## src/rtl/spi_rx_pkg.sv

```systemverilog
// Shared types and constants for the SPI mode-0 byte receiver.
// Byte width, status counter width and receive-frame states live here.
package spi_rx_pkg;

   localparam int BITS_PER_BYTE    = 8;
   localparam int BYTE_COUNT_WIDTH = 16;
   localparam int BIT_CNT_WIDTH    = $clog2(BITS_PER_BYTE);

   typedef logic [BITS_PER_BYTE-1:0]    spi_byte_t;
   typedef logic [BYTE_COUNT_WIDTH-1:0] byte_count_t;
   typedef logic [BIT_CNT_WIDTH-1:0]    bit_cnt_t;

   typedef enum logic {
      RX_IDLE   = 1'b0,
      RX_ACTIVE = 1'b1
   } rx_state_e;

   localparam bit_cnt_t LAST_BIT = bit_cnt_t'(BITS_PER_BYTE - 1);

   // Saturating increment so the debugger never sees a wrapped count.
   function automatic byte_count_t sat_inc(input byte_count_t c);
      return (c == '1) ? c : c + byte_count_t'(1);
   endfunction

endpackage

```

## src/rtl/spi_byte_receiver_if.sv

```systemverilog
// Received-byte stream: show-ahead data with valid/ready handshake.
// master drives data_out/data_valid; slave drives data_ready.
interface spi_byte_receiver_if;
   import spi_rx_pkg::*;

   spi_byte_t data_out;
   logic      data_valid;
   logic      data_ready;

   modport master (output data_out, output data_valid, input data_ready);
   modport slave  (input data_out, input data_valid, output data_ready);

endinterface

```

## src/rtl/spi_rx_fifo.sv

```systemverilog
// Show-ahead byte FIFO; write lands one edge after push, head visible when !empty.
// Push while full is dropped unless a pop happens in the same cycle.
module spi_rx_fifo
   import spi_rx_pkg::*;
#(
   parameter int DEPTH = 4
) (
   input  logic      clk,
   input  logic      rst_n,
   input  logic      push,
   input  spi_byte_t push_dat,
   input  logic      pop,
   output spi_byte_t pop_dat,
   output logic      full,
   output logic      empty
);

   localparam int AW = $clog2(DEPTH);
   localparam logic [AW:0] PTR_ONE = (AW+1)'(1);

   logic [AW:0] wr_ptr;
   logic [AW:0] rd_ptr;
   spi_byte_t   mem [DEPTH];
   logic        do_push;
   logic        do_pop;

   // Extra pointer bit separates the wrapped (full) case from equal (empty).
   assign empty   = (wr_ptr == rd_ptr);
   assign full    = (wr_ptr[AW] != rd_ptr[AW]) && (wr_ptr[AW-1:0] == rd_ptr[AW-1:0]);
   assign do_pop  = pop && !empty;
   assign do_push = push && (!full || do_pop);
   assign pop_dat = mem[rd_ptr[AW-1:0]];

   always_ff @(posedge clk or negedge rst_n) begin
      if (!rst_n) begin
         wr_ptr <= '0;
         rd_ptr <= '0;
         for (int i = 0; i < DEPTH; i++) begin
            mem[i] <= '0;
         end
      end else begin
         if (do_push) begin
            mem[wr_ptr[AW-1:0]] <= push_dat;
            wr_ptr              <= wr_ptr + PTR_ONE;
         end
         if (do_pop) begin
            rd_ptr <= rd_ptr + PTR_ONE;
         end
      end
   end

endmodule

```

## src/rtl/spi_byte_receiver.sv

```systemverilog
// SPI mode-0 slave: synchronises SCK/CS/MOSI, assembles MSB-first bytes into a FIFO.
// Byte visible SYNC_STAGES+2 edges after the 8th SCK high is sampled; full FIFO drops and flags.
module spi_byte_receiver
   import spi_rx_pkg::*;
#(
   parameter int FIFO_DEPTH  = 4,
   parameter int SYNC_STAGES = 2
) (
   input  logic                       clk_in,
   input  logic                       reset_n,
   input  logic                       spi_clk,
   input  logic                       spi_cs,
   input  logic                       spi_mosi,
   spi_byte_receiver_if.master        rx,
   output logic                       frame_start,
   output logic                       frame_end,
   output logic                       busy,
   output byte_count_t                byte_count,
   output logic                       overflow_err,
   output logic                       frame_err,
   input  logic                       err_clear
);

   logic [SYNC_STAGES-1:0] sck_sync;
   logic [SYNC_STAGES-1:0] cs_sync;
   logic [SYNC_STAGES-1:0] mosi_sync;
   logic                   sck_d;
   logic                   cs_d;
   logic                   sck_s;
   logic                   cs_s;
   logic                   mosi_s;
   logic                   sck_rise;
   logic                   cs_fall;
   logic                   cs_rise;

   rx_state_e   state;
   rx_state_e   state_nxt;
   logic        start_nxt;
   logic        end_nxt;
   logic        capture;
   logic        byte_done;
   bit_cnt_t    bit_cnt;
   spi_byte_t   shift_q;
   spi_byte_t   next_byte;
   logic        push_q;
   spi_byte_t   push_byte_q;

   logic        fifo_full;
   logic        fifo_empty;
   logic        pop;
   logic        drop;
   spi_byte_t   head;

   // CS resets high so a released reset never looks like a frame boundary.
   always_ff @(posedge clk_in or negedge reset_n) begin
      if (!reset_n) begin
         sck_sync  <= '0;
         cs_sync   <= '1;
         mosi_sync <= '0;
         sck_d     <= 1'b0;
         cs_d      <= 1'b1;
      end else begin
         sck_sync  <= {sck_sync[SYNC_STAGES-2:0], spi_clk};
         cs_sync   <= {cs_sync[SYNC_STAGES-2:0], spi_cs};
         mosi_sync <= {mosi_sync[SYNC_STAGES-2:0], spi_mosi};
         sck_d     <= sck_s;
         cs_d      <= cs_s;
      end
   end

   assign sck_s    = sck_sync[SYNC_STAGES-1];
   assign cs_s     = cs_sync[SYNC_STAGES-1];
   assign mosi_s   = mosi_sync[SYNC_STAGES-1];
   assign sck_rise = sck_s && !sck_d;
   assign cs_fall  = !cs_s && cs_d;
   assign cs_rise  = cs_s && !cs_d;

   always_ff @(posedge clk_in or negedge reset_n) begin
      if (!reset_n) begin
         state <= RX_IDLE;
      end else begin
         state <= state_nxt;
      end
   end

   always_comb begin
      state_nxt = state;
      start_nxt = 1'b0;
      end_nxt   = 1'b0;
      capture   = 1'b0;
      case (state)
         RX_IDLE: begin
            if (cs_fall) begin
               state_nxt = RX_ACTIVE;
               start_nxt = 1'b1;
            end
         end
         RX_ACTIVE: begin
            if (cs_rise) begin
               state_nxt = RX_IDLE;
               end_nxt   = 1'b1;
            end else if (sck_rise && !cs_s) begin
               capture = 1'b1;
            end
         end
         default: state_nxt = RX_IDLE;
      endcase
   end

   assign busy      = (state == RX_ACTIVE);
   assign byte_done = capture && (bit_cnt == LAST_BIT);
   assign next_byte = {shift_q[BITS_PER_BYTE-2:0], mosi_s};

   always_ff @(posedge clk_in or negedge reset_n) begin
      if (!reset_n) begin
         bit_cnt     <= '0;
         shift_q     <= '0;
         byte_count  <= '0;
         push_q      <= 1'b0;
         push_byte_q <= '0;
         frame_start <= 1'b0;
         frame_end   <= 1'b0;
      end else begin
         frame_start <= start_nxt;
         frame_end   <= end_nxt;
         push_q      <= byte_done;
         if (byte_done) begin
            push_byte_q <= next_byte;
         end
         if (start_nxt) begin
            bit_cnt    <= '0;
            shift_q    <= '0;
            byte_count <= '0;
         end else if (end_nxt) begin
            bit_cnt <= '0;
            shift_q <= '0;
         end else if (capture) begin
            shift_q <= next_byte;
            bit_cnt <= bit_cnt + bit_cnt_t'(1);
            if (byte_done) begin
               byte_count <= sat_inc(byte_count);
            end
         end
      end
   end

   // A simultaneous pop frees the slot, so only a full FIFO without a pop drops.
   assign pop  = rx.data_valid && rx.data_ready;
   assign drop = push_q && fifo_full && !pop;

   // Error sets take priority over a coincident clear.
   always_ff @(posedge clk_in or negedge reset_n) begin
      if (!reset_n) begin
         overflow_err <= 1'b0;
         frame_err    <= 1'b0;
      end else begin
         overflow_err <= drop || (overflow_err && !err_clear);
         frame_err    <= (end_nxt && (bit_cnt != '0)) || (frame_err && !err_clear);
      end
   end

   spi_rx_fifo #(
      .DEPTH (FIFO_DEPTH)
   ) u_fifo (
      .clk      (clk_in),
      .rst_n    (reset_n),
      .push     (push_q),
      .push_dat (push_byte_q),
      .pop      (pop),
      .pop_dat  (head),
      .full     (fifo_full),
      .empty    (fifo_empty)
   );

   assign rx.data_out   = head;
   assign rx.data_valid = !fifo_empty;

endmodule

```

## src/flat_wrapper.sv

```systemverilog
// flat-port wrapper written by rule: the top's interface ports become plain ports
module spi_byte_receiver_flat import spi_rx_pkg::*;
#(
   parameter int FIFO_DEPTH  = 4,
   parameter int SYNC_STAGES = 2
)
  (clk_in, reset_n, spi_clk, spi_cs, spi_mosi, frame_start, frame_end, busy, byte_count, overflow_err, frame_err, err_clear, rx_data_out, rx_data_valid, rx_data_ready);
  spi_byte_receiver_if rx_i ();
  input  logic clk_in;
  input  logic reset_n;
  input  logic spi_clk;
  input  logic spi_cs;
  input  logic spi_mosi;
  output logic frame_start;
  output logic frame_end;
  output logic busy;
  output byte_count_t byte_count;
  output logic overflow_err;
  output logic frame_err;
  input  logic err_clear;
  output wire logic [$bits(rx_i.data_out)-1:0] rx_data_out;
  output wire logic [$bits(rx_i.data_valid)-1:0] rx_data_valid;
  input wire logic [$bits(rx_i.data_ready)-1:0] rx_data_ready;
  assign rx_data_out = rx_i.data_out;
  assign rx_data_valid = rx_i.data_valid;
  assign rx_i.data_ready = rx_data_ready;
  spi_byte_receiver #(.FIFO_DEPTH(FIFO_DEPTH), .SYNC_STAGES(SYNC_STAGES)) u_core (.clk_in(clk_in), .reset_n(reset_n), .spi_clk(spi_clk), .spi_cs(spi_cs), .spi_mosi(spi_mosi), .rx(rx_i), .frame_start(frame_start), .frame_end(frame_end), .busy(busy), .byte_count(byte_count), .overflow_err(overflow_err), .frame_err(frame_err), .err_clear(err_clear));
endmodule
```

## config.mk

```make
export PLATFORM = ihp-sg13g2
export DESIGN_NAME = spi_byte_receiver_flat
export DESIGN_NICKNAME = d
export VERILOG_FILES = /design/src/rtl/spi_rx_pkg.sv /design/src/rtl/spi_byte_receiver_if.sv /design/src/rtl/spi_rx_fifo.sv /design/src/rtl/spi_byte_receiver.sv /design/src/flat_wrapper.sv
export SDC_FILE = /design/constraint.sdc
export NUM_CORES = 1
export LEC_CHECK = 0
export BUFFER_PORTS_ARGS = -buffer_cell sg13g2_buf_4
export CORE_UTILIZATION = 50
export DETAILED_ROUTE_END_ITERATION = 10
export GPL_TIMING_DRIVEN = 1
export PLACE_DENSITY = 0.69
export SYNTH_ARGS = -nofsm -noshare
export SYNTH_HDL_FRONTEND = slang
export SYNTH_SLANG_ARGS = --single-unit
```

## constraint.sdc

```tcl
create_clock -name clk_in -period 3.85 [get_ports clk_in]
set_input_delay 0.77 -clock clk_in [delete_from_list [all_inputs] [get_ports clk_in]]
set_output_delay 0.77 -clock clk_in [all_outputs]
set_load 0.02 [all_outputs]
```

# ---- Word-level counts from Yosys, hierarchy flattened
# Cells that the tools add are included.
dict set report totals {
  out_inout_bits 30
  mem_count 0
  romBits 0
  latchBits 0
  ff_bits 86
  mem_bits_rw 0
}
dict set report op_classes {
  n_eq_ne 7
  multipliers 0
  reduce_logical 30
  n_mux 26
  n_bitwise 3
  shift 0
  order_cmp 3
  n_addsub 4
  n_div 0
}
# cell n
set op_table {}
lappend op_table {{$mux 16} 5}
lappend op_table {{$bwmux 32} 1}
lappend op_table {{$mux 8} 3}
lappend op_table {{$mux 7} 3}
lappend op_table {{$add 16x1->16 const B} 1}
lappend op_table {{$bmux 8 s2} 1}
lappend op_table {{$demux 8 s2} 1}
lappend op_table {{$eq 16x16->1 const B} 1}
lappend op_table {{$logic_and 1x1->1} 15}
lappend op_table {{$add 3x1->3 const B} 3}
lappend op_table {{$mux 3} 3}
lappend op_table {{$mux 1} 8}
lappend op_table {{$logic_not 1->1} 7}
lappend op_table {{$ge 3x3->1 const B} 2}
lappend op_table {{$not 2->3} 2}
lappend op_table {{$reduce_bool 3->1} 2}
lappend op_table {{$ne 2x1->1 const B} 2}
lappend op_table {{$reduce_and 4->1} 1}
lappend op_table {{$reduce_bool 2->1} 2}
lappend op_table {{$eq 3x3->1} 1}
lappend op_table {{$eq 3x3->1 const B} 1}
lappend op_table {{$logic_or 1x1->1} 3}
lappend op_table {{$lt 3x1->1 const B} 1}
lappend op_table {{$eq 2x2->1} 1}
lappend op_table {{3 further kinds} 3}

# ---- Longest topological paths before layout
# Gate-level depths: netlist of the first run.
dict set report logic_depth {
  depth_word 11
  mapped_depth 7
  ltp_nobuf 6
}

# ---- By module
# A second synthesis of the first run with hierarchy kept.
dict set report unflattened {
  hier_cells 285
  area_unflattened_um2 6838.5
}
# mod seq_area_each_um2 area_per_inst_um2 instances cells_each
set by_module_without_submodules {}
lappend by_module_without_submodules {spi_byte_receiver 2351.5 3703.2 1 175}
lappend by_module_without_submodules {spi_rx_fifo 1861.6 3135.3 1 110}

# ---- Worst setup path after synthesis of the first run
# OpenSTA, ideal clock, no wires.
dict set report synth_path {
  kind {register to output}
  from {reg u_core.u_fifo.rd_ptr[0]}
  to {out rx_data_out[0]}
  path_stages_with_launch 3
  n_path_buf 1
  path_slack_ns 2.218
  arrival_ns 0.862
  cell_sequence {dfrbpq_1 > buf_1 > mux4_1}
}
dict set report synth_via {
  elab_chain_cells 4
}
# item line_no
set synth_rtl {}
lappend synth_rtl {{from (decl)} spi_rx_fifo.sv:22} ;# logic [AW:0] rd_ptr;
lappend synth_rtl {{from (signal assigned)} spi_rx_fifo.sv:47} ;# rd_ptr <= rd_ptr + PTR_ONE;
lappend synth_rtl {{$not 2->3 (implied by the code)} spi_rx_fifo.sv:32} ;# assign pop_dat = mem[rd_ptr[AW-1:0]];
lappend synth_rtl {{$bmux 8 s2} spi_rx_fifo.sv:32}
lappend synth_rtl {{$mux 8 (implied by the code) (2 in a row)} spi_rx_fifo.sv:32}
lappend synth_rtl {{to (decl)} flat_wrapper.sv:21} ;# output wire logic [$bits(rx_i.data_out)-1:0] rx_data_out;
# Every way passes these cells. The select of a mux whose other input is x is not followed.

# ---- Worst setup path after layout of the first run
dict set report layout_path {
  from {reg u_core.u_fifo.rd_ptr[0]}
  to {out rx_data_out[4]}
}
# The elaborated chain is that of the path after synthesis.

==> impl_results.rst, run 1 <==
.. list-table::
   :header-rows: 1

   * - Metric
     - Value
   * - Result of the run
     - complete, but fails checks
   * - Failing checks
     - max-fanout violations
   * - Detail Route Metal4 WL
     - 20 µm
   * - Synthesis Warnings
     - 1
   * - ANT cells
     - 0
   * - Cell types with the largest area share after synthesis
     - sg13g2_dfrbpq_1 62%, sg13g2_mux2_1 11%, sg13g2_mux4_1 4.5%, sg13g2_nand2_1 2.4%, sg13g2_a21oi_1 2.1%
   * - TritonCTS clock tree
     - done
   * - Crit start category
     - flip-flop
   * - Synthesized instance count
     - 290
   * - Type of element capturing the critical path
     - primary output
   * - CTS Sinks
     - 86
   * - Final setup violation count
     - 0
   * - Total length of routed wires
     - 9610 µm
   * - Post-CTS Setup Bufs
     - 0
   * - Post-detail-place hpwl
     - 7030 µm
   * - Number of fill cells
     - 644
   * - DR iter-0 viols
     - 108
   * - Arrival time worst endpoint
     - 1.38 ns
   * - Vias per std cell
     - 6.30
   * - Total number of vias
     - 2287
   * - Number of well taps
     - 0
   * - Post-route worst setup slack
     - 1.70 ns
   * - Total negative slack
     - 0 ns
   * - Maximum fanout along the worst path
     - 7
   * - Remaining global-route overflow
     - 0
   * - Maximum clock insertion buffer count
     - 2
   * - Width of the die
     - 151 µm
   * - Pre-antenna DRT Iters
     - 4
   * - CTS Root Cell
     - sg13g2_buf_4
   * - Nets
     - 362
   * - Setup WS pre-CTS
     - 1.95 ns
   * - Post-synthesis register bit count
     - 86
   * - Wirelength per Cell
     - 26.5 µm
   * - Drc violations
     - 0
   * - Die outline area
     - 0.0229 mm²
   * - Number of gates resized after CTS
     - 0
   * - Worst vdd ir
     - 0.00229 V
   * - Final clock skew
     - 0.00435 ns
   * - Leakage power total
     - 389 nW
   * - Number of nets still failing antenna checks after routing
     - 0
   * - Area growth from synthesis to layout
     - 14.9%
   * - Std-Cell Rows
     - 30
   * - Mapped cell area
     - 0.00678 mm²
   * - Maximum Capacitance Violations
     - 0
   * - Total number of H-tree levels
     - 4
   * - Power Dens Cells
     - 244 mW/mm²
   * - Initial core utilization
     - 51.5%
   * - Clock latency at the later pin of the worst-skew pair
     - 0.33 ns
   * - Portion of synthesized cell area occupied by the leading cell type
     - 62.1%
   * - Wire length on Metal3
     - 4310 µm
   * - Routability-driven placement congestion ratio
     - 0.479
   * - Post-layout total power
     - 1.90 mW
   * - DRT Metal2 WL
     - 5280 µm
   * - Syn nets
     - 297
   * - Number of distinct library cells after synthesis
     - 30
   * - Relative slew slack
     - 80.2%
   * - Max-fanout violation count
     - 1
   * - Cells along the critical path
     - buf_1, mux4_1, buf_4
   * - Fraction of layout cells with a size suffix above 1
     - 15.4%
   * - Crit-path slowest cell
     - sg13g2_buf_1
   * - Number of buffer cells added on primary ports
     - 36
   * - Largest net degree at the start of global routing
     - 17
   * - Cell accounting for the most synthesized area
     - sg13g2_dfrbpq_1
   * - Clock input transition at the sequential cells of the worst setup and hold paths
     - 0.03 ns
   * - Wire length of the first global-routing pass
     - 15700 µm
   * - I/O pins
     - 37
   * - WS Path Type
     - reg2out
   * - Die Y-Extent
     - 151 µm
   * - Final Hold Vio Count
     - 0
   * - Worst Max-Slew Pin Slew
     - 0.496 ns
   * - Share of the cycle needed by the critical path after routing
     - 55.9%
   * - Number of antenna violations at the first check in global routing
     - 0
   * - Req. time, crit path
     - 3.08 ns
   * - Core outline area
     - 0.0132 mm²
   * - Average cell area after synthesis
     - 23.4 µm²
   * - Proportion of synthesized chip area in sequential cells
     - 62.1%
   * - Worst hold path class
     - reg2reg
   * - Crit path largest cell delay
     - 0.33 ns
   * - Final slew viol count
     - 0
   * - Tightest hold margin
     - 0.196 ns
   * - All-Layer GR Usage
     - 5.95%
   * - Post-route minimum period
     - 2.15 ns
   * - Count of hold-fix buffers inserted at cts
     - 0
   * - Total CTS buffers
     - 17
   * - RSZ-0062 raised after global routing
     - false
   * - Peak Freq
     - 465 MHz
   * - Number of global-route vias before repair
     - 2497
cells in the mapped netlist:
| master | instances |
|---|---|
| sg13g2_dfrbpq_1 | 86 |
| sg13g2_mux2_1 | 40 |
| sg13g2_nand2_1 | 22 |
| sg13g2_a21oi_1 | 16 |
| sg13g2_nor2_1 | 13 |
| sg13g2_inv_1 | 12 |
| sg13g2_nand3_1 | 9 |
| sg13g2_xnor2_1 | 9 |
| sg13g2_and2_1 | 8 |
| sg13g2_buf_1 | 8 |
| sg13g2_mux4_1 | 8 |
| sg13g2_nand3b_1 | 8 |
| sg13g2_nand4_1 | 7 |
| sg13g2_o21ai_1 | 7 |
| sg13g2_and4_1 | 6 |
| sg13g2_xor2_1 | 6 |
| sg13g2_nor2b_1 | 5 |
| sg13g2_a21o_1 | 3 |
| sg13g2_a221oi_1 | 2 |
| sg13g2_and3_1 | 2 |
| sg13g2_buf_8 | 2 |
| sg13g2_nand2b_1 | 2 |
| sg13g2_or3_1 | 2 |
| sg13g2_a22oi_1 | 1 |
| sg13g2_and4_2 | 1 |
| sg13g2_buf_2 | 1 |
| sg13g2_nor2b_2 | 1 |
| sg13g2_nor3_1 | 1 |
| sg13g2_nor3_2 | 1 |
| sg13g2_nor4_1 | 1 |
worst paths after layout:
check | startpoint | end | slack [ns] | cells past startpoint
min in group asynchronous | reset_n | u_core.byte_count[10] | 0.84 | 2
hold / removal | u_core.mosi_sync[0] | u_core.mosi_sync[1] | 0.20 | 0
setup reg to reg | u_core.u_fifo.rd_ptr[0] | u_core.u_fifo.mem[22] | 2.36 | 5
max in group asynchronous | reset_n | u_core.overflow_err | 2.32 | 5
hold reg to reg | u_core.mosi_sync[0] | u_core.mosi_sync[1] | 0.20 | 0
setup / recovery | u_core.u_fifo.rd_ptr[0] | rx_data_out[4] | 1.70 | 3
critical path: cells and delay by family, from the launching register on:
| kind | cells | cell delay (ns) |
|---|---|---|
| muxes | 1 | 0.31 |
| DFF | 1 | 0.31 |
| buffers and inverters | 2 | 0.42 |
registers in the layout, indices dropped and copies added, names as in the netlist, 3 cells and up:
name,cells
u_core.bit_cnt,3
u_core.byte_count,16
u_core.push_byte_q,8
u_core.shift_q,7
u_core.u_fifo.mem,32
u_core.u_fifo.rd_ptr,3
u_core.u_fifo.wr_ptr,3
cell type report:
| type | instances | area (µm²) | share of cell area [%] |
|---|---|---|---|
| multi-input cells | 181 | 2390 | 30.7 |
| inverters | 12 | 65.3 | 0.839 |
| clock buffers | 17 | 392 | 5.03 |
| repair buffers | 57 | 675 | 8.67 |
| flip-flops and latches | 86 | 4210 | 54.1 |
| clock inverters | 10 | 54.4 | 0.699 |
layout by cell type, fill, tap and decap left out, drive strengths merged:
cell / n
o21ai: 7
dfrbpq: 86
xor2: 6
nand3b: 8
a221oi: 2
and3: 2
nor4: 1
nor3: 2
a21o: 3
inv: 22
a21oi: 16
nor2b: 6
a22oi: 1
nand2: 22
nor2: 13
mux4: 8
and4: 7
xnor2: 9
and2: 8
nand2b: 2
nand4: 7
mux2: 40
or3: 2
buf: 74
nand3: 9
kinds of logic (layout without fill, tap and decap cells):
logic type	Yosys count	count (layout)	synth area share (%)
and+or+nand+nor	89	89	12.6
DFF	86	86	62.1
muxes	48	48	15.2
AOI/OAI and AO/OA	29	29	4.23
buffers and inverters	23	96	2.65
xor gates and xnor gates	15	15	3.21
report_power, final:
group / total (mW) / internal, mW / switching (mW)
logic: 0.114 / 0.0717 / 0.0419
clock network: 0.549 / 0.321 / 0.228
registers: 1.24 / 1.22 / 0.0132
layer usage:
layer   track usage [%]  share of wire (%)  vias up
Metal1                -                  -     1240
Metal2             14.7                 55     1039
Metal3             9.66                 45        8
Metal4                0               0.21        0
Metal5                0                  0        -
metrics by stage:
stage	instance area [µm²]	cells	util (%)
2_1_floorplan	6780	290	-
3_3_place_gp	7340	336	55.7
3_5_place_dp	7340	336	55.7
4_1_cts	7790	363	59.1
5_1_grt	7790	363	59.1
6_report	7790	363	59.1
(Power assumes the default switching activity.)
==> run 2, diff against run 1 <==
Settings changed: ABC_AREA set to 1.
Clock period 3.85 ns to 2.1 ns, I/O delays scaled along.
==> run 2 against run 1 <==
Against the previous run: the run still ends with max-fanout violations unresolved; count of clock-buffer cells in the layout did not move; flip-flop and latch count unchanged; core utilization grew 1.3 points; first-iteration DRC count grew 67%; clock skew about the same; largest power group unchanged.
==> impl_results.rst, run 2 <==
.. list-table::
   :header-rows: 1

   * - Metric
     - Value
   * - Result of the run
     - complete, but fails checks
   * - Failing checks
     - max-fanout violations
   * - Internal power
     - 2.98 mW
   * - Width of the die
     - 152 µm
   * - Pre-antenna DRT Iters
     - 4
   * - Final cell count without fillers
     - 496
   * - Clock network fraction of total power
     - 27.6%
   * - Final setup violation count
     - 0
   * - Count of hold-fix buffers inserted at cts
     - 0
   * - DR iter-0 viols
     - 180
   * - Final clock skew
     - 0.00414 ns
   * - Fraction of layout cells with a size suffix above 1
     - 12.5%
   * - Number of nets still failing antenna checks after routing
     - 0
   * - Arrival time worst endpoint
     - 2.12 ns
   * - Total negative slack
     - 0 ns
   * - Worst Max-Slew Pin Slew
     - 0.305 ns
   * - Relative slew slack
     - 87.9%
   * - Clock input transition at the sequential cells of the worst setup and hold paths
     - 0.04 ns
   * - Drc violations
     - 0
   * - Post-detail-place hpwl
     - 8060 µm
   * - Metal4 layer usage reported by global route
     - 0%
   * - Crit path largest cell delay
     - 0.25 ns
   * - Worst vdd ir
     - 0.00801 V
   * - Power Dens Cells
     - 453 mW/mm²
   * - DRT Metal2 WL
     - 5840 µm
   * - Setup WS pre-CTS
     - 0.0758 ns
   * - Total number of vias
     - 2879
   * - Std-Cell Rows
     - 30
   * - Sequential share of power
     - 63.3%
   * - Mapped cell area
     - 0.00685 mm²
   * - Share of the cycle needed by the critical path after routing
     - 90.9%
   * - Routability-driven placement congestion ratio
     - 0.485
   * - Number of well taps
     - 0
   * - CTS Sinks
     - 86
   * - Design area
     - 0.00799 mm²
   * - Wire length of the first global-routing pass
     - 17900 µm
   * - Detail Route Metal4 WL
     - 155 µm
   * - Peak Freq
     - 524 MHz
   * - Commonest cells post-synth
     - 87 x sg13g2_nand2_1, 86 x sg13g2_dfrbpq_1, 68 x sg13g2_o21ai_1
   * - Switching power
     - 0.645 mW
   * - Proportion of total power due to net switching
     - 17.8%
   * - Metal3 Track Usage GR
     - 10.4%
   * - Die outline area
     - 0.0231 mm²
   * - Synthesized instance count
     - 409
   * - Crit start category
     - flip-flop
   * - CTS Root Cell
     - sg13g2_buf_4
   * - Post-route worst setup slack
     - 0.192 ns
   * - Number of buffer cells added on primary ports
     - 36
   * - I/O pins
     - 37
   * - Top FF cell, synth
     - sg13g2_dfrbpq_1
   * - Post-layout total power
     - 3.62 mW
   * - Syn nets
     - 416
   * - TritonCTS clock tree
     - done
   * - Largest net degree at the start of global routing
     - 17
   * - Cell count after placement
     - 467
   * - Wire length on Metal3
     - 4530 µm
   * - Final slew viol count
     - 0
   * - Final Hold Vio Count
     - 0
   * - Number of distinct library cells after synthesis
     - 21
   * - Synthesis Warnings
     - 1
   * - Cell accounting for the most synthesized area
     - sg13g2_dfrbpq_1
   * - Req. time, crit path
     - 2.32 ns
   * - Type of element capturing the critical path
     - flip-flop
   * - Total length of routed wires
     - 10500 µm
   * - Largest registers in the final layout
     - u_core.u_fifo.mem x32, u_core.byte_count x16, u_core.push_byte_q x8
   * - Total number of H-tree levels
     - 4
   * - Clock latency at the later pin of the worst-skew pair
     - 0.33 ns
   * - Core outline area
     - 0.0132 mm²
   * - Total CTS buffers
     - 17
   * - Wirelength per Cell
     - 21.2 µm
   * - Remaining global-route overflow
     - 0
   * - Tightest hold margin
     - 0.175 ns
   * - Crit-path slowest cell
     - sg13g2_dfrbpq_1
   * - Post-synthesis register bit count
     - 86
   * - Worst hold path class
     - in2reg
   * - Number of flip-flops under the largest register name
     - 32
   * - Die Y-Extent
     - 152 µm
   * - Most common cell after layout, fill and taps aside
     - sg13g2_nand2_1
   * - Vias per std cell
     - 5.80
   * - Leakage power total
     - 371 nW
   * - Area growth from synthesis to layout
     - 16.6%
   * - Leading cell type by number of instances after synthesis
     - sg13g2_nand2_1
   * - Comb pwr share
     - 9.1%
   * - Maximum clock insertion buffer count
     - 2
   * - All-Layer GR Usage
     - 6.63%
   * - Portion of synthesized cell area occupied by the leading cell type
     - 61.5%
   * - Metal2 GRT Util
     - 16.9%
   * - Cell types with the largest area share after synthesis
     - sg13g2_dfrbpq_1 61%, sg13g2_nand2_1 9.2%, sg13g2_o21ai_1 9.0%, sg13g2_inv_1 3.7%, sg13g2_nor2_1 3.3%
   * - Max-fanout violation count
     - 1
   * - Maximum Capacitance Violations
     - 0
   * - Average cell area after synthesis
     - 16.8 µm²
   * - Post-route minimum period
     - 1.91 ns
   * - Cells along the critical path
     - nand2_2, nor3_2, nand4_1, buf_2, nor3_2, nand4_1, nor3_2, nand3_1, nand2_2, nand2_2, buf_2, nand2_1, nand2_1
   * - Most frequent cells in the layout
     - 87 x sg13g2_nand2_1, 86 x sg13g2_dfrbpq_1, 68 x sg13g2_o21ai_1, 57 x sg13g2_inv_1
   * - Post-DP Area
     - 0.00753 mm²
   * - Busiest grt layer
     - Metal2
   * - Nets
     - 495
   * - Number of global-route vias before repair
     - 3022
   * - Proportion of synthesized chip area in sequential cells
     - 61.5%
   * - Initial core utilization
     - 51.8%
   * - Utilization after layout
     - 60.4%
   * - Maximum fanout along the worst path
     - 8
   * - Number of antenna violations at the first check in global routing
     - 0
   * - ANT cells
     - 0
   * - Largest register by flop count
     - u_core.u_fifo.mem
   * - WS Path Type
     - reg2reg
-- run 2: changes by cell type after synthesis, moves of 11 or more --
cell            change
sg13g2_nor2_1      +18
sg13g2_nor3_1      +14
sg13g2_o21ai_1     +61
sg13g2_mux2_1      -40
sg13g2_inv_1       +35
sg13g2_a21oi_1     -12
sg13g2_nand2_1     +65
sg13g2_nand3_1     +11
-- run 2: kinds of logic after synthesis --
logic type,after synthesis,share of synthesized area [%]
flops,86,61.5
buf+inv,63,5.56
xor+xnor,10,2.12
simple gates,170,20.0
compound gates,80,10.8
-- run 2: worst paths after layout --
check | start | endpoint | slack, ns | cells after the start
worst max-delay path | u_core.byte_count[0] | u_core.byte_count[8] | 0.19 | 13
worst min-delay path | spi_mosi | u_core.mosi_sync[0] | 0.18 | 1
worst max register to register | u_core.byte_count[0] | u_core.byte_count[8] | 0.19 | 13
worst min register to register | u_core.sck_sync[0] | u_core.sck_sync[1] | 0.19 | 0
max in group asynchronous | reset_n | u_core.u_fifo.mem[18] | 1.26 | 3
min in group asynchronous | reset_n | u_core.byte_count[9] | 0.30 | 1
-- run 2: final cells by class --
class / count / area (µm²)
inverter: 47 / 256
timing repair buffer: 76 / 818
clock inverter: 10 / 54.4
clock buffer: 17 / 392
sequential: 86 / 4210
fill: 689 / 5230
multi-input combinational: 260 / 2260
-- run 2: metal layers --
layer / share of wire [%] / vias up
Metal1: - / 1566
Metal2: 55 / 1271
Metal3: 43 / 42
Metal4: 1.5 / 0
Metal5: 0 / -
-- run 2: power by group through the flow --
stage                     logic [mW]  registers (mW)  clock network [mW]
after CTS                      0.333            2.29                1.03
after detailed placement       0.332            2.32                   0
final                          0.329            2.29                1.00
after floorplan                0.190            2.31                   0
after global placement         0.324            2.32                   0
after global routing           0.364            2.30                1.10
-- run 2: what timing repair did --
item / 4_1_cts / 5_1_grt
setup buffers: 0 / 2
endpoints found under the setup margin: 0 / 15
gates resized for setup: 0 / 1
-- run 2: critical path: cells and delay by family (launching register included) --
kind / cells / cell delay (ns)
buf+inv: 2 / 0.26
flops: 1 / 0.25
simple gates: 11 / 1.27
==> run 3, diff against run 2 <==
Settings changed: CELL_PAD_IN_SITES_DETAIL_PLACEMENT set to 2, CELL_PAD_IN_SITES_GLOBAL_PLACEMENT set to 2, CORE_UTILIZATION 50 to 30, PLACE_DENSITY 0.69 to unset, PLACE_DENSITY_LB_ADDON set to 0.1.
==> run 3 against run 2 <==
Against the previous run: the run still ends with max-fanout violations unresolved; clock power rose by 69%; via count increased by 1.5%; die area grew 50%; cell area rose by 4.6%; setup slack gained 0.050 ns; combinational power increased by 5%; non-clock buffer count is 1 higher; hold slack improved by 0.018 ns; core utilization decreased by 23 points; largest cell class unchanged; largest power group unchanged.
==> impl_results.rst, run 3 (same netlist as run 2, synthesis figures left out) <==
.. list-table::
   :header-rows: 1

   * - Metric
     - Value
   * - Final setup violation count
     - 0
   * - Number of gates resized after CTS
     - 0
   * - Final Hold Vio Count
     - 0
   * - Worst Max-Slew Pin Slew
     - 0.346 ns
   * - Die outline area
     - 0.0346 mm²
   * - Nets
     - 496
   * - All-Layer GR Usage
     - 5.48%
   * - Pre-antenna DRT Iters
     - 4
   * - Area growth from synthesis to layout
     - 22.0%
   * - RSZ-0062 raised after global routing
     - false
   * - Worst Reg-to-Reg Cells
     - 11
   * - Number of buffer cells added on primary ports
     - 36
   * - Leakage power total
     - 901 nW
   * - Share of the cycle needed by the critical path after routing
     - 88.5%
   * - Width of the die
     - 186 µm
   * - Post-route minimum period
     - 1.86 ns
   * - Final slew viol count
     - 0
   * - Number of nets still failing antenna checks after routing
     - 0
   * - I/O pins
     - 37
   * - Clock latency at the later pin of the worst-skew pair
     - 0.30 ns
   * - Maximum Capacitance Violations
     - 0
   * - Initial core utilization
     - 30.8%
   * - Worst vdd ir
     - 0.00579 V
   * - Cell with the most instances on the worst path
     - sg13g2_nor3_2
   * - Most common cell after layout, fill and taps aside
     - sg13g2_nand2_1
   * - Largest registers in the final layout
     - u_core.u_fifo.mem x32, u_core.byte_count x16, u_core.push_byte_q x8
   * - Min-Delay Startpoint
     - u_core.mosi_sync[0]
   * - Routability-driven placement congestion ratio
     - 0.466
   * - Total length of routed wires
     - 13100 µm
   * - Critical register-to-register path startpoint
     - u_core.byte_count[0]
   * - Max-fanout violation count
     - 1
   * - Most frequent cells in the layout
     - 87 x sg13g2_nand2_1, 86 x sg13g2_dfrbpq_1, 68 x sg13g2_o21ai_1, 57 x sg13g2_inv_1, 40 x sg13g2_buf_1
   * - Remaining global-route overflow
     - 0
   * - DR iter-0 viols
     - 89
   * - Cell depth of the worst min-delay path
     - 0
   * - Crit start category
     - flip-flop
   * - Result of the run
     - complete, but fails checks
   * - CTS Root Cell
     - sg13g2_buf_8
   * - ANT cells
     - 0
   * - Wire length of the first global-routing pass
     - 21500 µm
   * - Tightest hold margin
     - 0.193 ns
   * - CTS Sinks
     - 86
   * - Wirelength per Cell
     - 26.4 µm
   * - WS Path Type
     - reg2reg
   * - Number of fill cells
     - 1483
   * - Die Y-Extent
     - 186 µm
   * - Power Dens Cells
     - 518 mW/mm²
   * - Fraction of layout cells with a size suffix above 1
     - 12.1%
   * - Register-to-register setup slack
     - 0.24 ns
   * - Post-detail-place hpwl
     - 10100 µm
   * - Failing checks
     - max-fanout violations
   * - Total CTS buffers
     - 17
   * - Number of global-route vias before repair
     - 3329
   * - Maximum clock insertion buffer count
     - 2
   * - Worst Hold Endpoint
     - u_core.mosi_sync[1]
   * - Clock input transition at the sequential cells of the worst setup and hold paths
     - 0.03 ns
   * - Std-Cell Rows
     - 39
   * - Maximum fanout along the worst path
     - 7
   * - Total negative slack
     - 0 ns
   * - Largest register by flop count
     - u_core.u_fifo.mem
   * - Final clock skew
     - 0.00971 ns
   * - CP top delay family
     - simple AND/OR/NAND/NOR gates
   * - Worst hold path class
     - reg2reg
   * - Drc violations
     - 0
   * - Sum of buffers and inverters on the critical path
     - 1
   * - Number of flip-flops under the largest register name
     - 32
   * - TritonCTS clock tree
     - done
   * - Total number of vias
     - 2923
   * - Crit-path slowest cell
     - sg13g2_dfrbpq_1
   * - Number of well taps
     - 0
   * - Relative slew slack
     - 86.2%
   * - Req. time, crit path
     - 2.27 ns
   * - Peak Freq
     - 538 MHz
   * - Count of hold-fix buffers inserted at cts
     - 0
   * - Largest net degree at the start of global routing
     - 17
   * - Number of antenna violations at the first check in global routing
     - 0
   * - Type of element capturing the critical path
     - flip-flop
   * - Crit path largest cell delay
     - 0.25 ns
   * - Total number of H-tree levels
     - 4
   * - Post-CTS Setup Bufs
     - 0
   * - Core outline area
     - 0.0222 mm²
   * - Vias per std cell
     - 5.88
   * - Arrival time worst endpoint
     - 2.03 ns
   * - Cells along the critical path
     - nand2_2, nor3_2, nand4_1, nor3_2, nand4_1, nor3_2, nand3_1, nand2_2, buf_1, nand3_1, nand2_1
   * - R2r endpoint
     - u_core.byte_count[3]
-- run 3: cell types whose count changed in the layout (fill, tap and decap cells not counted), sizes merged --
cell	before	now
buf	93	94
-- run 3: area by class of cell --
class                      instances  area, µm²  area share (%)
timing repair buffer              77        827            9.90
clock inverter                    10       54.4           0.651
multi-input combinational        260       2260            27.0
clock buffer                      17        749            8.96
inverter                          47        256            3.06
sequential                        86       4210            50.4
-- run 3: worst max path at each step --
stage,from,endpoint,cells past startpoint
2_1_floorplan,u_core.byte_count[0],u_core.byte_count[5],12
3_3_place_gp,u_core.byte_count[0],u_core.byte_count[5],11
3_5_place_dp,u_core.byte_count[0],u_core.byte_count[6],11
4_1_cts,u_core.byte_count[0],u_core.byte_count[6],11
5_1_grt,u_core.byte_count[0],u_core.byte_count[11],11
6_report,u_core.byte_count[0],u_core.byte_count[3],11
-- run 3: power by group --
| part | internal [mW] | switching [mW] | total [mW] |
|---|---|---|---|
| Clock | 1.15 | 0.533 | 1.69 |
| Sequential | 2.27 | 0.0280 | 2.30 |
| Combinational | 0.121 | 0.224 | 0.345 |
| Total | 3.55 | 0.785 | 4.33 |
-- run 3: worst reg2reg max path: cells and delay by family, from the launching register on --
kind	cells	stage delay, ns
AND/OR/NAND/NOR	10	1.34
buffers and inverters	1	0.17
flip-flops	1	0.25
-- run 3: stage by stage --
step	instance area, µm²	util, %	cells	setup slack [ns]	power, mW
6_report	8360	37.6	497	0.242	4.33
5_1_grt	8360	37.6	497	0.0201	4.49
4_1_cts	8360	37.6	497	0.189	4.38
3_5_place_dp	7560	34.0	470	0.210	2.67
3_3_place_gp	7560	34.0	470	0.303	2.66
2_1_floorplan	6850	-	409	0.411	2.50
-- run 3: layer usage --
metal | share of wire [%] | global-route usage, % | wire [µm] | up-vias
Metal5 | 0 | 0 | 0 | -
Metal4 | 0.053 | 0 | 7 | 0
Metal3 | 46 | 9.16 | 6080 | 2
Metal2 | 54 | 13.1 | 7040 | 1343
Metal1 | - | - | - | 1578
